===== src/rtl/axi_router_pkg.sv =====
// Shared definitions for the HP AXI burst router: response codes, FSM state
// encodings and a width helper.
package axi_router_pkg;

    localparam logic [1:0] RESP_OKAY   = 2'b00;
    localparam logic [1:0] RESP_DECERR = 2'b11;

    typedef enum logic [1:0] {
        W_IDLE = 2'd0,
        W_ADDR = 2'd1,
        W_DATA = 2'd2,
        W_RESP = 2'd3
    } wr_state_t;

    typedef enum logic [1:0] {
        R_IDLE = 2'd0,
        R_ADDR = 2'd1,
        R_DATA = 2'd2,
        R_ERR  = 2'd3
    } rd_state_t;

    function automatic int clog2(input int value);
        int result;
        int v;
        result = 0;
        v = value - 1;
        while (v > 0) begin
            result = result + 1;
            v = v >> 1;
        end
        return result;
    endfunction

endpackage


===== src/rtl/hp_axi_router_rd.sv =====
// Read half of the HP AXI router: one outstanding AR burst, routed to the
// selected channel or answered locally with DECERR beats on a decode miss.
module hp_axi_router_rd
    import axi_router_pkg::*;
#(
    parameter int ADDR_WIDTH    = 48,
    parameter int CH_ADDR_WIDTH = 34,
    parameter int DATA_WIDTH    = 128,
    parameter int NUM_CH        = 2,
    parameter int SEL_LSB       = 34,
    parameter int SEL_W         = 1
) (
    input  logic                              clk,
    input  logic                              rstn,
    input  logic [ADDR_WIDTH-1:0]             s_araddr,
    input  logic [7:0]                        s_arlen,
    input  logic [2:0]                        s_arsize,
    input  logic [1:0]                        s_arburst,
    input  logic                              s_arvalid,
    output logic                              s_arready,
    input  logic                              s_rready,
    output logic                              s_rvalid,
    output logic [DATA_WIDTH-1:0]             s_rdata,
    output logic [1:0]                        s_rresp,
    output logic                              s_rlast,
    output logic [NUM_CH*CH_ADDR_WIDTH-1:0]   m_araddr,
    output logic [NUM_CH*8-1:0]               m_arlen,
    output logic [NUM_CH*3-1:0]               m_arsize,
    output logic [NUM_CH*2-1:0]               m_arburst,
    output logic [NUM_CH-1:0]                 m_arvalid,
    input  logic [NUM_CH-1:0]                 m_arready,
    output logic [NUM_CH-1:0]                 m_rready,
    input  logic [NUM_CH-1:0]                 m_rvalid,
    input  logic [NUM_CH*DATA_WIDTH-1:0]      m_rdata,
    input  logic [NUM_CH*2-1:0]               m_rresp,
    input  logic [NUM_CH-1:0]                 m_rlast
);

    localparam logic [SEL_W:0] CH_COUNT = (SEL_W+1)'(NUM_CH);

    rd_state_t                  rd_state;
    rd_state_t                  rd_next;
    logic [CH_ADDR_WIDTH-1:0]   ar_addr;
    logic [7:0]                 ar_len;
    logic [2:0]                 ar_size;
    logic [1:0]                 ar_burst;
    logic [SEL_W-1:0]           ar_sel;
    logic [7:0]                 beat_cnt;
    logic [SEL_W-1:0]           ar_sel_in;
    logic                       ar_hit_in;
    logic                       unused_ar_bits;

    assign ar_sel_in      = s_araddr[SEL_LSB +: SEL_W];
    assign ar_hit_in      = ({1'b0, ar_sel_in} < CH_COUNT);
    assign unused_ar_bits = &{1'b0, s_araddr};

    assign m_araddr  = {NUM_CH{ar_addr}};
    assign m_arlen   = {NUM_CH{ar_len}};
    assign m_arsize  = {NUM_CH{ar_size}};
    assign m_arburst = {NUM_CH{ar_burst}};

    // beat_cnt holds the remaining DECERR beats after the current one
    always_ff @(posedge clk) begin
        if (!rstn) begin
            rd_state <= R_IDLE;
            ar_addr  <= '0;
            ar_len   <= '0;
            ar_size  <= '0;
            ar_burst <= '0;
            ar_sel   <= '0;
            beat_cnt <= '0;
        end else begin
            rd_state <= rd_next;
            if (s_arvalid && s_arready) begin
                ar_addr  <= s_araddr[CH_ADDR_WIDTH-1:0];
                ar_len   <= s_arlen;
                ar_size  <= s_arsize;
                ar_burst <= s_arburst;
                ar_sel   <= ar_sel_in;
                beat_cnt <= s_arlen;
            end else if (rd_state == R_ERR && s_rready && beat_cnt != 8'd0) begin
                beat_cnt <= beat_cnt - 8'd1;
            end
        end
    end

    always_comb begin
        rd_next   = rd_state;
        s_arready = 1'b0;
        s_rvalid  = 1'b0;
        s_rdata   = '0;
        s_rresp   = RESP_OKAY;
        s_rlast   = 1'b0;
        m_arvalid = '0;
        m_rready  = '0;
        if (rstn) begin
            case (rd_state)
                R_IDLE: begin
                    s_arready = 1'b1;
                    if (s_arvalid) rd_next = ar_hit_in ? R_ADDR : R_ERR;
                end
                R_ADDR: begin
                    m_arvalid[ar_sel] = 1'b1;
                    if (m_arready[ar_sel]) rd_next = R_DATA;
                end
                R_DATA: begin
                    s_rvalid          = m_rvalid[ar_sel];
                    s_rdata           = m_rdata[ar_sel*DATA_WIDTH +: DATA_WIDTH];
                    s_rresp           = m_rresp[ar_sel*2 +: 2];
                    s_rlast           = m_rlast[ar_sel];
                    m_rready[ar_sel]  = s_rready;
                    if (s_rvalid && s_rready && s_rlast) rd_next = R_IDLE;
                end
                R_ERR: begin
                    s_rvalid = 1'b1;
                    s_rresp  = RESP_DECERR;
                    s_rlast  = (beat_cnt == 8'd0);
                    if (s_rready && s_rlast) rd_next = R_IDLE;
                end
                default: rd_next = R_IDLE;
            endcase
        end
    end

endmodule


===== src/rtl/hp_axi_router.sv =====
// AXI4 1-to-N burst router: the channel is chosen by an address field, write
// and read paths run independently with one outstanding burst each.
module hp_axi_router
    import axi_router_pkg::*;
#(
    parameter int ADDR_WIDTH    = 48,
    parameter int CH_ADDR_WIDTH = 34,
    parameter int DATA_WIDTH    = 128,
    parameter int NUM_CH        = 2,
    parameter int SEL_LSB       = 34
) (
    input  logic                              clk,
    input  logic                              rstn,
    input  logic [ADDR_WIDTH-1:0]             s_awaddr,
    input  logic [7:0]                        s_awlen,
    input  logic [2:0]                        s_awsize,
    input  logic [1:0]                        s_awburst,
    input  logic                              s_awvalid,
    output logic                              s_awready,
    input  logic [DATA_WIDTH-1:0]             s_wdata,
    input  logic [DATA_WIDTH/8-1:0]           s_wstrb,
    input  logic                              s_wlast,
    input  logic                              s_wvalid,
    output logic                              s_wready,
    output logic                              s_bvalid,
    output logic [1:0]                        s_bresp,
    input  logic                              s_bready,
    input  logic [ADDR_WIDTH-1:0]             s_araddr,
    input  logic [7:0]                        s_arlen,
    input  logic [2:0]                        s_arsize,
    input  logic [1:0]                        s_arburst,
    input  logic                              s_arvalid,
    output logic                              s_arready,
    output logic                              s_rvalid,
    output logic [DATA_WIDTH-1:0]             s_rdata,
    output logic [1:0]                        s_rresp,
    output logic                              s_rlast,
    input  logic                              s_rready,
    output logic [NUM_CH*CH_ADDR_WIDTH-1:0]   m_awaddr,
    output logic [NUM_CH*8-1:0]               m_awlen,
    output logic [NUM_CH*3-1:0]               m_awsize,
    output logic [NUM_CH*2-1:0]               m_awburst,
    output logic [NUM_CH-1:0]                 m_awvalid,
    input  logic [NUM_CH-1:0]                 m_awready,
    output logic [NUM_CH*DATA_WIDTH-1:0]      m_wdata,
    output logic [NUM_CH*DATA_WIDTH/8-1:0]    m_wstrb,
    output logic [NUM_CH-1:0]                 m_wlast,
    output logic [NUM_CH-1:0]                 m_wvalid,
    input  logic [NUM_CH-1:0]                 m_wready,
    input  logic [NUM_CH-1:0]                 m_bvalid,
    input  logic [NUM_CH*2-1:0]               m_bresp,
    output logic [NUM_CH-1:0]                 m_bready,
    output logic [NUM_CH*CH_ADDR_WIDTH-1:0]   m_araddr,
    output logic [NUM_CH*8-1:0]               m_arlen,
    output logic [NUM_CH*3-1:0]               m_arsize,
    output logic [NUM_CH*2-1:0]               m_arburst,
    output logic [NUM_CH-1:0]                 m_arvalid,
    input  logic [NUM_CH-1:0]                 m_arready,
    input  logic [NUM_CH-1:0]                 m_rvalid,
    input  logic [NUM_CH*DATA_WIDTH-1:0]      m_rdata,
    input  logic [NUM_CH*2-1:0]               m_rresp,
    input  logic [NUM_CH-1:0]                 m_rlast,
    output logic [NUM_CH-1:0]                 m_rready
);

    localparam int              SEL_W    = (NUM_CH > 1) ? clog2(NUM_CH) : 1;
    localparam logic [SEL_W:0]  CH_COUNT = (SEL_W+1)'(NUM_CH);

    wr_state_t                  wr_state;
    wr_state_t                  wr_next;
    logic [CH_ADDR_WIDTH-1:0]   aw_addr;
    logic [7:0]                 aw_len;
    logic [2:0]                 aw_size;
    logic [1:0]                 aw_burst;
    logic [SEL_W-1:0]           aw_sel;
    logic                       aw_hit;
    logic [SEL_W-1:0]           aw_sel_in;
    logic                       aw_hit_in;
    logic                       unused_aw_bits;

    assign aw_sel_in      = s_awaddr[SEL_LSB +: SEL_W];
    assign aw_hit_in      = ({1'b0, aw_sel_in} < CH_COUNT);
    assign unused_aw_bits = &{1'b0, s_awaddr};

    // Address, attributes and write beats are broadcast; only valid/ready are steered
    assign m_awaddr  = {NUM_CH{aw_addr}};
    assign m_awlen   = {NUM_CH{aw_len}};
    assign m_awsize  = {NUM_CH{aw_size}};
    assign m_awburst = {NUM_CH{aw_burst}};
    assign m_wdata   = {NUM_CH{s_wdata}};
    assign m_wstrb   = {NUM_CH{s_wstrb}};
    assign m_wlast   = {NUM_CH{s_wlast}};

    always_ff @(posedge clk) begin
        if (!rstn) begin
            wr_state <= W_IDLE;
            aw_addr  <= '0;
            aw_len   <= '0;
            aw_size  <= '0;
            aw_burst <= '0;
            aw_sel   <= '0;
            aw_hit   <= 1'b0;
        end else begin
            wr_state <= wr_next;
            if (s_awvalid && s_awready) begin
                aw_addr  <= s_awaddr[CH_ADDR_WIDTH-1:0];
                aw_len   <= s_awlen;
                aw_size  <= s_awsize;
                aw_burst <= s_awburst;
                aw_sel   <= aw_sel_in;
                aw_hit   <= aw_hit_in;
            end
        end
    end

    // A decode miss skips W_ADDR and sinks the data beats before a DECERR response
    always_comb begin
        wr_next   = wr_state;
        s_awready = 1'b0;
        s_wready  = 1'b0;
        s_bvalid  = 1'b0;
        s_bresp   = RESP_OKAY;
        m_awvalid = '0;
        m_wvalid  = '0;
        m_bready  = '0;
        if (rstn) begin
            case (wr_state)
                W_IDLE: begin
                    s_awready = 1'b1;
                    if (s_awvalid) wr_next = aw_hit_in ? W_ADDR : W_DATA;
                end
                W_ADDR: begin
                    m_awvalid[aw_sel] = 1'b1;
                    if (m_awready[aw_sel]) wr_next = W_DATA;
                end
                W_DATA: begin
                    if (aw_hit) begin
                        m_wvalid[aw_sel] = s_wvalid;
                        s_wready         = m_wready[aw_sel];
                    end else begin
                        s_wready = 1'b1;
                    end
                    if (s_wvalid && s_wready && s_wlast) wr_next = W_RESP;
                end
                W_RESP: begin
                    if (aw_hit) begin
                        s_bvalid         = m_bvalid[aw_sel];
                        s_bresp          = m_bresp[aw_sel*2 +: 2];
                        m_bready[aw_sel] = s_bready;
                    end else begin
                        s_bvalid = 1'b1;
                        s_bresp  = RESP_DECERR;
                    end
                    if (s_bvalid && s_bready) wr_next = W_IDLE;
                end
                default: wr_next = W_IDLE;
            endcase
        end
    end

    hp_axi_router_rd #(
        .ADDR_WIDTH    (ADDR_WIDTH),
        .CH_ADDR_WIDTH (CH_ADDR_WIDTH),
        .DATA_WIDTH    (DATA_WIDTH),
        .NUM_CH        (NUM_CH),
        .SEL_LSB       (SEL_LSB),
        .SEL_W         (SEL_W)
    ) u_rd (
        .clk       (clk),
        .rstn      (rstn),
        .s_araddr  (s_araddr),
        .s_arlen   (s_arlen),
        .s_arsize  (s_arsize),
        .s_arburst (s_arburst),
        .s_arvalid (s_arvalid),
        .s_arready (s_arready),
        .s_rready  (s_rready),
        .s_rvalid  (s_rvalid),
        .s_rdata   (s_rdata),
        .s_rresp   (s_rresp),
        .s_rlast   (s_rlast),
        .m_araddr  (m_araddr),
        .m_arlen   (m_arlen),
        .m_arsize  (m_arsize),
        .m_arburst (m_arburst),
        .m_arvalid (m_arvalid),
        .m_arready (m_arready),
        .m_rready  (m_rready),
        .m_rvalid  (m_rvalid),
        .m_rdata   (m_rdata),
        .m_rresp   (m_rresp),
        .m_rlast   (m_rlast)
    );

endmodule


===== config.mk =====
export PLATFORM = asap7
export DESIGN_NAME = hp_axi_router
export DESIGN_NICKNAME = d
export VERILOG_FILES = /design/src/rtl/axi_router_pkg.sv /design/src/rtl/hp_axi_router_rd.sv /design/src/rtl/hp_axi_router.sv
export SDC_FILE = /design/constraint.sdc
export NUM_CORES = 1
export LEC_CHECK = 0
export BUFFER_PORTS_ARGS = -buffer_cell BUFx4_ASAP7_75t_R
export CORE_AREA = 1 1 38.7 38.9
export CORNER = TC
export CTS_CLUSTER_SIZE = 20
export DETAILED_ROUTE_END_ITERATION = 8
export DIE_AREA = 0 0 39.7 39.9
export MAX_ROUTING_LAYER = M5
export PLACE_DENSITY = 0.44
export SKIP_CTS_REPAIR_TIMING = 1
export SYNTH_ARGS = -nofsm -noshare
export SYNTH_HDL_FRONTEND = slang
export SYNTH_SLANG_ARGS = --single-unit

===== constraint.sdc =====
# times in ps, capacitances in fF
create_clock -name clk -period 360 [get_ports clk]
set_input_delay 72 -clock clk [delete_from_list [all_inputs] [get_ports clk]]
set_output_delay 72 -clock clk [all_outputs]
set_load 0.5 [all_outputs]

==> results by group, run 1 <==
Critical path
  – CP Capture Type: primary output
  – Critical Path AT: 331 ps
  – Startpoint type of the worst setup path: register
  – Critical Path RT: 288 ps
  – Critical Path Max Stage Delay: 88 ps
  – CP max stage cell: DFFHQNx3
  – Setup CP Type: register to primary output
  – CP Cell Sequence: BUFx6f, BUFx12f, BUFx12f, AND2x2, AO21x1, AND2x2, BUFx4
  – Crit Path Max Fanout: 8

STA
  – Post-route setup TNS: -4124 ps
  – Fin. max-slew vios: 0
  – RSZ-0062 raised after global routing: yes
  – Tcrit/Tclk final: 112%
  – Final worst slack: -42.7 ps
  – Max Freq: 2480 MHz
  – Fin crit period: 403 ps
  – Final hold vios: 0
  – Hold slack: 26.2 ps
  – Worst slew margin: 56.3%
  – # setup viols final: 134
  – Post-Route Skew: 6.68 ps
  – Worst slew pin tran: 140 ps

Die
  – Width of the die: 39.7 µm
  – Site Rows: 140
  – DIE AREA: 0.00158 mm²
  – Die height: 39.9 µm
  – # IOs: 1,176
  – Starting Density: 9.45%
  – Core Area: 0.00142 mm²

Run
  – MaxCap Viol Count: 0

Layout
  – Nets: 2,238
  – Final Instance Area: 194 µm²
  – Area growth syn-to-layout: 44.6%
  – Filler cell count: 5,729
  – Share of layout cells above drive strength 1: 66.6%
  – Final cell count without fillers: 2,044
  – # diodes: 0

Routing
  – WL M3: 3490 µm
  – Vias: 12,927
  – Wire length on M2: 2940 µm
  – DRT Wirelength: 8730 µm
  – Avg WL per Cell: 4.27 µm
  – Routed wl M4: 1280 µm
  – DRC viols: 0
  – Vias per cell: 6.32
  – Iter 0 DRT Violations: 266
  – Routed Antenna Nets: 0
  – DR pass1 iterations: 4

Logic synthesis
  – Syn Inst Count: 1,386
  – Netlist cell types: 29
  – Simple-gate area share of the yosys netlist: 28.8%
  – Post-synthesis sequential area ratio: 23.6%
  – Post-synthesis adder-cell area fraction: 0%
  – Compound-Gate Fraction of Synth Area: 18.6%
  – Largest family of logic cells by synthesized area: buffers and inverters
  – Synthesized Nets: 1,936
  – Synthesized area per cell: 0.0970 µm²
  – Yosys reg bits: 109
  – Xor/xnor share of the synthesized area: 0%
  – Yosys Warn Count: 1
  – Post-Syn Area: 134 µm²

Clock tree
  – Cts bufs inserted: 9
  – Worst-Skew Late Latency: 68 ps
  – CTS sink count: 109
  – Clk pin slew, worst setup/hold paths: 31 ps
  – Bufs on Longest Clock Path: 2
  – Root Buffer: BUFx8
  – CTS tree: built
  – CTS HTree Levels: 3

Placed design
  – Placed Area: 188 µm²
  – Placed insts: 2,019
  – Port bufs: 717
  – DP HPWL: 7560 µm
  – GP Congestion: 0.659

Pwr
  – Power Density: 6650 mW/mm²
  – Leakage power: 226 nW
  – Peak supply drop: 0.00249 V
  – Total Power: 1.29 mW

Global route
  – Largest net degree at the start of global routing: 66
  – Total gr overflow: 0
  – First-pass GRT wire length: 10,800 µm
  – Vias in the first global route: 12,179
  – GRT Util Overall: 8.10%

Worst hold path
  – Hold Crit Class: primary input to register

Run status
  – Failing checks: setup timing
  – Outcome: finished, violations left
==> cells in the final DEF (no fill, tap or decap), types with 10 or more instances in the layout <==
cell / netlist / final
AND4x1: 10 / 10
BUFx8: 0 / 10
AND3x1: 107 / 107
DFFHQNx1: 109 / 105
INVx1: 106 / 102
AND2x2: 279 / 268
BUFx6f: 1 / 18
NOR2x1: 11 / 11
OA21x2: 13 / 13
NAND2x1: 11 / 11
AO21x1: 224 / 190
AND2x4: 0 / 11
BUFx3: 2 / 17
BUFx4: 0 / 709
AO21x2: 0 / 34
==> Yosys cell counts (all sizes together) <==
library cell / number / area (µm²)
NAND3: 1 / 0.160
AND5: 4 / 0.467
OA21: 13 / 1.33
AO21: 224 / 19.6
AO211: 3 / 0.700
AND2: 279 / 24.4
INV: 107 / 4.69
AND4: 11 / 1.14
OA31: 2 / 0.437
OR5: 1 / 0.117
NAND2: 11 / 0.962
BUF: 468 / 34.2
DFFHQN: 109 / 31.8
AO221: 5 / 0.729
NOR2: 11 / 0.962
AOI21: 5 / 0.583
AND3: 107 / 9.36
AOI211: 2 / 0.350
OAI22: 1 / 0.146
OR4: 2 / 0.204
OA211: 6 / 0.700
AOI221: 1 / 0.204
OR2: 5 / 0.437
OR3: 6 / 0.525
OAI21: 2 / 0.233
==> worst max-delay path: cells and delay by family, from the launching register on <==
family	cells	cell delay, ps
buf+inv	4	94
compound gates	1	30
flops	1	88
simple gates	2	47
==> per-stage QoR <==
stage                     worst slack [ps]  util [%]
final                                -42.7      13.7
after global routing                 -49.0      13.7
after CTS                            -57.4      13.4
after detailed placement              25.0      13.2
after global placement                26.0      13.2
after floorplan                       66.0         -
==> area by class of cell <==
cell class	instances	area (µm²)	area share, %
Clock buffer	10	1.65	0.848
Clock inverter	6	0.962	0.495
Inverter	107	4.80	2.47
Multi-Input combinational cell	702	64.9	33.4
Tap cell	351	10.2	5.27
Timing Repair Buffer	759	80.0	41.2
Sequential cell	109	31.9	16.4
==> final timing paths <==
| check | start | endpoint | slack, ps | depth (start not counted) |
|---|---|---|---|---|
| setup / recovery | u_rd.ar_sel | s_rdata[51] | -43 | 7 |
| hold / removal | s_araddr[0] | u_rd.ar_addr[0] | 26 | 2 |
| setup reg to reg | u_rd.beat_cnt[0] | u_rd.beat_cnt[6] | 64 | 4 |
| hold reg to reg | u_rd.ar_len[3] | u_rd.ar_len[3] | 71 | 2 |
==> per-layer routing <==
metal  track usage, %  vias to the layer above  share of wire [%]
M7                  -                        -                  0
M5               4.49                        0                 12
M1                  -                     4635                  -
M3               10.8                     1055                 40
M6                  -                        0                  0
M4               4.31                      779                 15
M2               11.5                     6458                 34
==> sequential cells by signal (all words and copies together), names as in the netlist <==
signal,count
u_rd.ar_len,8
wr_state,2
aw_sel,1
u_rd.ar_size,3
aw_size,3
u_rd.ar_burst,2
aw_hit,1
aw_len,8
u_rd.ar_addr,34
aw_addr,34
u_rd.rd_state,2
aw_burst,2
u_rd.ar_sel,1
u_rd.beat_cnt,8
==> cell families after synthesis <==
family,after synthesis
and+or+nand+nor,438
DFF,109
AOI/OAI and AO/OA,264
buffers and inverters,575
==> power by group <==
group / leakage (nW) / switching, mW / internal (mW)
Sequential: 24.7 / 0.0177 / 0.410
Clock: 3.30 / 0.165 / 0.103
Combinational: 198 / 0.235 / 0.361
(Power assumes the default switching activity.)
==> run 2, diff against run 1 <==
--- a/config.mk
+++ b/config.mk
@@ -5,12 +5,13 @@
 export SDC_FILE = /design/constraint.sdc
 export NUM_CORES = 1
 export LEC_CHECK = 0
+export ABC_AREA = 1
 export BUFFER_PORTS_ARGS = -buffer_cell BUFx4_ASAP7_75t_R
-export CORE_AREA = 1 1 38.7 38.9
+export CORE_AREA = 1 1 39.1 39.3
 export CORNER = TC
 export CTS_CLUSTER_SIZE = 20
 export DETAILED_ROUTE_END_ITERATION = 8
-export DIE_AREA = 0 0 39.7 39.9
+export DIE_AREA = 0 0 40.1 40.3
 export MAX_ROUTING_LAYER = M5
 export PLACE_DENSITY = 0.44
 export SKIP_CTS_REPAIR_TIMING = 1
==> results by group, run 2 <==
STA
  – RSZ-0062 raised after global routing: yes
  – Fin. max-slew vios: 0 (unchanged)
  – Max Freq: 2480 MHz (about the same)
  – Tcrit/Tclk final: 112% (about the same)
  – Final worst slack: -42.5 ps (+0.214 ps)
  – Final hold vios: 0 (unchanged)
  – Post-Route Skew: 6.15 ps (-0.535 ps)
  – Fin crit period: 402 ps (-0.214 ps)
  – Worst slew pin tran: 156 ps (+16.4 ps)
  – Worst slew margin: 51.1% (-5.1 points)
  – # setup viols final: 137 (+2.2%)

Clock tree
  – Root Buffer: BUFx8
  – Clk pin slew, worst setup/hold paths: 29 ps (-2 ps)
  – Bufs on Longest Clock Path: 2 (unchanged)
  – Worst-Skew Late Latency: 68 ps (about the same)
  – CTS HTree Levels: 3 (unchanged)
  – CTS tree: built
  – CTS sink count: 109 (unchanged)
  – Cts bufs inserted: 9 (unchanged)

Layout
  – Final cell count without fillers: 2,091 (+2.3%)
  – Share of layout cells above drive strength 1: 63.0% (-3.6 points)
  – Nets: 2,283 (+2.0%)
  – Commonest non-fill, non-tap cell in the layout: BUFx4
  – # diodes: 0 (unchanged)
  – Largest regs: aw_addr: 34 flops, u_rd.ar_addr: 34 flops
  – Most frequent cells in the layout: BUFx4, AND2x2, AO21x1
  – Area growth syn-to-layout: 45.4%
  – Final core occ: 13.8% (+0.12 points)

Logic synthesis
  – Synthesized area per cell: 0.0967 µm² (-0.35%)
  – Largest cells by area after synthesis: BUFx2, DFFHQNx1, AND2x2
  – Synth async-reset ratio: 0% (unchanged)
  – Synth cell count leaders: BUFx2, AND2x2, AO21x1
  – Syn Inst Count: 1,421 (+2.5%)
  – Yosys Warn Count: 1 (unchanged)
  – Share of the synthesized area in the top cell type: 24.1% (-1.1 points)
  – Post-synthesis sequential area ratio: 23.1% (-0.50 points)
  – Netlist cell types: 27 (-6.9%)
  – Count leader, synth: BUFx2
  – Synthesized Nets: 1,971 (+1.8%)
  – Post-synth top flop: DFFHQNx1
  – Post-Syn Area: 137 µm² (+2.2%)
  – Cell taking the most area after synthesis: BUFx2
  – Yosys reg bits: 109 (unchanged)

Die
  – Width of the die: 40.1 µm (+1.0%)
  – Core Area: 0.00145 mm² (+1.9%)
  – Starting Density: 9.48% (+0.028 points)
  – # IOs: 1,176 (unchanged)
  – Die height: 40.3 µm (+1.0%)
  – Site Rows: 141 (+0.71%)
  – DIE AREA: 0.00162 mm² (+2.0%)

Routing
  – DR pass1 iterations: 5 (+1)
  – Iter 0 DRT Violations: 178 (-33%)
  – DRT Wirelength: 8470 µm (-3.0%)
  – Vias per cell: 6.21 (-1.8%)
  – Vias: 12,981 (+0.42%)
  – DRC viols: 0 (unchanged)
  – Routed Antenna Nets: 0 (unchanged)
  – Avg WL per Cell: 4.05 µm (-5.1%)

Placed design
  – Placed insts: 2,063 (+2.2%)
  – DP HPWL: 7330 µm (-3.1%)
  – Port bufs: 717 (unchanged)
  – GP Congestion: 0.656 (-0.55%)

Pwr
  – Total Power: 1.49 mW (+15%)
  – Leakage power: 234 nW (+3.4%)
  – Peak supply drop: 0.00245 V (-1.4%)
  – Power Density: 7470 mW/mm² (+12%)

Critical path
  – Startpoint type of the worst setup path: register
  – Setup CP Type: register to primary output
  – Crit Path Max Fanout: 47 (+39)
  – Critical Path AT: 330 ps (about the same)
  – CP max stage cell: DFFHQNx3
  – CP Cell Sequence: BUFx12f, INVx11, BUFx16f, AO21x1, AND2x2, BUFx6f
  – Critical Path RT: 288 ps (about the same)
  – Critical Path Max Stage Delay: 88 ps (about the same)
  – Buf+Inv Stages, Crit Path: 4 (unchanged)
  – Critical path's top delay family: flip-flops
  – CP Capture Type: primary output

Run status
  – Outcome: finished, violations left
  – Failing checks: setup timing

Global route
  – First-pass GRT wire length: 10,600 µm (-2.0%)
  – Total gr overflow: 0 (unchanged)
  – Vias in the first global route: 12,232 (+0.44%)
  – Largest net degree at the start of global routing: 68 (+3.0%)
  – GRT Util Overall: 7.70% (-0.41 points)

Run
  – MaxCap Viol Count: 0 (unchanged)

Worst hold path
  – Hold Crit Class: primary input to register
## run 2: cell count changes after synthesis, sizes merged, moves of 6 or more
cell   previous run  this run
AOI21             5        29
NAND2            11        34
INV             107       125
AND2            279       264
AO21            224       238
OAI21             2        14
NOR2             11        22
AND4             11         1
AND3            107       100
OA211             6         0
## run 2: final timing paths
path | start | end | slack, ps | depth (start not counted)
hold reg to reg | u_rd.ar_len[1] | u_rd.ar_len[1] | 66 | 2
setup reg to reg | u_rd.ar_sel | u_rd.rd_state[0] | 77 | 9
hold / removal | s_awaddr[6] | aw_addr[6] | 26 | 2
setup / recovery | u_rd.ar_sel | s_rdata[58] | -42 | 6
## run 2: cells by family after synthesis
logic type,synth area share (%)
AOI/OAI and AO/OA,19.9
xor gates and xnor gates,0.350
buffers and inverters,29.0
DFF,23.1
and+or+nand+nor,27.6
## run 2: report_power, final
part / switching (mW) / internal [mW] / total (mW)
Combinational: 0.304 / 0.434 / 0.738
Sequential: 0.0239 / 0.447 / 0.471
Clock: 0.175 / 0.107 / 0.283
Total: 0.503 / 0.989 / 1.49
## run 2: through the flow
step / TNS, ps / worst slack, ps / area [µm²] / hold slack, ps
6_report: -3904 / -42.5 / 200 / 25.9
5_1_grt: -7247 / -64.6 / 200 / 14.0
4_1_cts: -6651 / -68.0 / 194 / 20.0
3_5_place_dp: 0 / 15.4 / 191 / 66.7
3_3_place_gp: 0 / 16.1 / 191 / 65.7
2_1_floorplan: 0 / 59.8 / 137 / 64.3
## run 2: area by class of cell
type	instances	area [µm²]
clock buffers	9	1.57
clock inverters	7	2.04
fillers	5852	1250
inverters	125	5.77
multi-input cells	724	66.8
flip-flops and latches	109	31.8
well taps	353	10.3
repair buffers	763	81.4
repair inverters	1	0.0875
## run 2: per-layer routing
layer  GRT usage [%]  wire (µm)
M2              11.1       2870
M5              5.05       1260
M3              8.49       2850
M4              5.49       1500
M6                 -          0
M7                 -          0
==> run 3, diff against run 2 <==
--- a/config.mk
+++ b/config.mk
@@ -7,13 +7,15 @@
 export LEC_CHECK = 0
 export ABC_AREA = 1
 export BUFFER_PORTS_ARGS = -buffer_cell BUFx4_ASAP7_75t_R
-export CORE_AREA = 1 1 39.1 39.3
+export CELL_PAD_IN_SITES_DETAIL_PLACEMENT = 0
+export CELL_PAD_IN_SITES_GLOBAL_PLACEMENT = 1
+export CORE_AREA = 1 1 39.5 39.7
 export CORNER = TC
 export CTS_CLUSTER_SIZE = 20
 export DETAILED_ROUTE_END_ITERATION = 8
-export DIE_AREA = 0 0 40.1 40.3
+export DIE_AREA = 0 0 40.5 40.7
 export MAX_ROUTING_LAYER = M5
-export PLACE_DENSITY = 0.44
+export PLACE_DENSITY = 0.53
 export SKIP_CTS_REPAIR_TIMING = 1
 export SYNTH_ARGS = -nofsm -noshare
 export SYNTH_HDL_FRONTEND = slang
==> constraint.sdc (replaced) <==
# times in ps, capacitances in fF
create_clock -name clk -period 360 [get_ports clk]
set_input_delay 54 -clock clk [delete_from_list [all_inputs] [get_ports clk]]
set_output_delay 54 -clock clk [all_outputs]
set_load 0.5 [all_outputs]
==> results by group, run 3 (same netlist as run 2, synthesis figures left out) <==
Run status
  – Outcome: finished, violations left
  – Failing checks: setup timing

Routing
  – Vias per cell: 6.27 (+0.99%)
  – Routed Antenna Nets: 0 (unchanged)
  – Iter 0 DRT Violations: 223 (+25%)
  – DR pass1 iterations: 4 (-1)
  – WL M3: 3560 µm (+25%)
  – DRT Wirelength: 8790 µm (+3.9%)
  – Routed wl M4: 1240 µm (-17%)
  – DRC viols: 0 (unchanged)
  – Vias: 13,341 (+2.8%)
  – Avg WL per Cell: 4.13 µm (+2.0%)
  – Wire length on M2: 2920 µm (+1.8%)

Layout
  – Reg area: 31.8 µm² (unchanged)
  – Final core occ: 14.0% (+0.18 points)
  – Area growth syn-to-layout: 50.9%
  – Nets: 2,315 (+1.4%)
  – Multi-input gate area: 68.0 µm² (+1.9%)
  – # diodes: 0 (unchanged)
  – Share of layout cells above drive strength 1: 64.0% (+0.95 points)
  – Final Instance Area: 207 µm² (+3.7%)
  – Most frequent cells in the layout: BUFx4, AND2x2, AO21x1
  – Commonest non-fill, non-tap cell in the layout: BUFx4
  – Filler cell count: 6,011 (+2.7%)
  – Largest regs: aw_addr: 34 flops, u_rd.ar_addr: 34 flops

Clock tree
  – Worst-Skew Late Latency: 69 ps (about the same)
  – Clk pin slew, worst setup/hold paths: 29 ps (about the same)
  – CTS sink count: 109 (unchanged)
  – Bufs on Longest Clock Path: 2 (unchanged)
  – CTS HTree Levels: 3 (unchanged)
  – CTS tree: built
  – Cts bufs inserted: 9 (unchanged)
  – Root Buffer: BUFx8

Global route
  – First-pass GRT wire length: 10,900 µm (+2.6%)
  – M2 Use GR: 10.9% (-0.19 points)
  – Vias in the first global route: 12,245 (+0.11%)
  – Global routing usage on M4: 4.63% (-0.86 points)
  – GRT Util Overall: 7.80% (+0.099 points)
  – Total gr overflow: 0 (unchanged)
  – GRT busiest layer: M2
  – Routing usage on M3: 10.2% (+1.7 points)
  – Largest net degree at the start of global routing: 84 (+24%)

Critical path
  – Register-to-register setup slack: 67 ps (-10 ps)
  – Reg2reg path depth: 8 (-1)
  – Buf+Inv Stages, Crit Path: 5 (+1)
  – CP max stage cell: DFFHQNx3
  – Critical Path AT: 326 ps (-4 ps)
  – Startpoint type of the worst setup path: register
  – Critical Path RT: 306 ps (+18 ps)
  – CP Capture Type: primary output
  – FF-to-FF Start: u_rd.rd_state[0]
  – Critical path's top delay family: buffers and inverters
  – Critical Path Max Stage Delay: 92 ps (+4 ps)
  – Setup CP Type: register to primary output
  – CP Cell Sequence: BUFx6f, INVx8, BUFx12f, BUFx12f, AO21x1, AND2x2, BUFx6f
  – Critical R2R Capture: u_rd.beat_cnt[7]
  – Crit Path Max Fanout: 8 (-83%)

STA
  – Tcrit/Tclk final: 106% (-6.2 points)
  – Post-Route Skew: 7.66 ps (+1.51 ps)
  – Worst slew pin tran: 181 ps (+24.3 ps)
  – Final hold vios: 0 (unchanged)
  – RSZ-0062 raised after global routing: yes
  – # setup viols final: 124 (-9.5%)
  – Post-route setup TNS: -1160 ps (+2744 ps)
  – Worst slew margin: 43.5% (-7.6 points)
  – Max Freq: 2630 MHz (+5.8%)
  – Final worst slack: -20.3 ps (+22.2 ps)
  – Fin. max-slew vios: 0 (unchanged)
  – Fin crit period: 380 ps (-22.2 ps)

Worst hold path
  – Hold path endpoint: aw_burst[0]
  – Hold Crit Class: primary input to register
  – Hold path depth: 2 (unchanged)
  – Hold Startpoint: s_awburst[0]

Pwr
  – Power Density: 7410 mW/mm² (-0.80%)
  – Leakage power: 248 nW (+6.0%)
  – P_int: 1.01 mW (+2.4%)
  – Clock Power Share: 18.7% (-0.2 points)
  – Register share of total power: 30.8% (-0.8 points)
  – Peak supply drop: 0.00248 V (+1.2%)
  – Logic pwr share: 50.5% (+1.0 points)
  – NetSw: 0.523 mW (+4.0%)
  – Sw frac: 34.1% (+0.35 points)

Run
  – MaxCap Viol Count: 0 (unchanged)

Die
  – Width of the die: 40.5 µm (+1.0%)
  – DIE AREA: 0.00165 mm² (+2.0%)
  – Die height: 40.7 µm (+0.99%)
  – # IOs: 1,176 (unchanged)
  – Site Rows: 143 (+1.4%)
  – Starting Density: 9.25% (-0.22 points)
  – Core Area: 0.00148 mm² (+2.4%)

Placed design
  – Placement-stage worst setup slack: 33.6 ps (+18.2 ps)
  – Placed Area: 191 µm² (+0.14%)
  – GP Congestion: 0.656 (+0.14%)
  – DP HPWL: 7490 µm (+2.3%)
  – Port bufs: 717 (unchanged)
==> run 3: changes by cell type in the layout (fill, tap and decap cells not counted), sizes merged <==
cell	before	now
CKINVDC	5	7
INV	128	125
BUF	772	805
==> run 3: routing by layer <==
metal | vias to the layer above | part of all wire [%]
M1 | 4774 | -
M2 | 6591 | 33
M3 | 1135 | 40
M4 | 841 | 14
M5 | 0 | 12
M6 | 0 | 0
M7 | - | 0
==> run 3: how the worst max path moves through the flow <==
stage               cells after the start        startpoint      endpoint
floorplan                               6  u_rd.rd_state[1]  s_rdata[100]
global placement                        7              rstn   s_rdata[94]
detailed placement                      7              rstn   s_rdata[94]
CTS                                     5       u_rd.ar_sel  s_rdata[114]
global route                            7       u_rd.ar_sel  s_rdata[105]
finish                                  7       u_rd.ar_sel  s_rdata[105]
==> run 3: worst register-to-register path, stage by stage, from the launching register on <==
cell and delay, ps:
DFFHQNx1 81, INVx2 17, BUFx3 31, AND3x1 26
AOI21x1 51, INVx5 32, NAND2x1 27, OAI21x1 14
INVx2 9
==> run 3: layout make-up <==
class | count | share of cell area (%)
clock buffers | 9 | 0.760
clock inverters | 7 | 1.21
inverters | 125 | 2.77
multi-input cells | 724 | 32.8
flip-flops and latches | 109 | 15.4
well taps | 358 | 5.04
repair buffers | 796 | 42.0
==> run 3: power groups by stage <==
stage / Clock (mW) / Sequential, mW / Combinational, mW
after floorplan: 0 / 0.484 / 0.461
after global placement: 0 / 0.489 / 0.733
after detailed placement: 0 / 0.488 / 0.733
after CTS: 0.303 / 0.473 / 0.735
after global routing: 0.314 / 0.476 / 0.814
final: 0.288 / 0.472 / 0.776
==> run 3: stage by stage <==
| stage | hold WS [ps] | power (mW) | std cells |
|---|---|---|---|
| final | 12.1 | 1.54 | 2128 |
| after global routing | 0.328 | 1.60 | 2128 |
| after CTS | -1.48 | 1.51 | 2084 |
| after detailed placement | 66.4 | 1.22 | 2068 |
| after global placement | 65.8 | 1.22 | 2068 |
| after floorplan | 62.2 | 0.945 | 1421 |
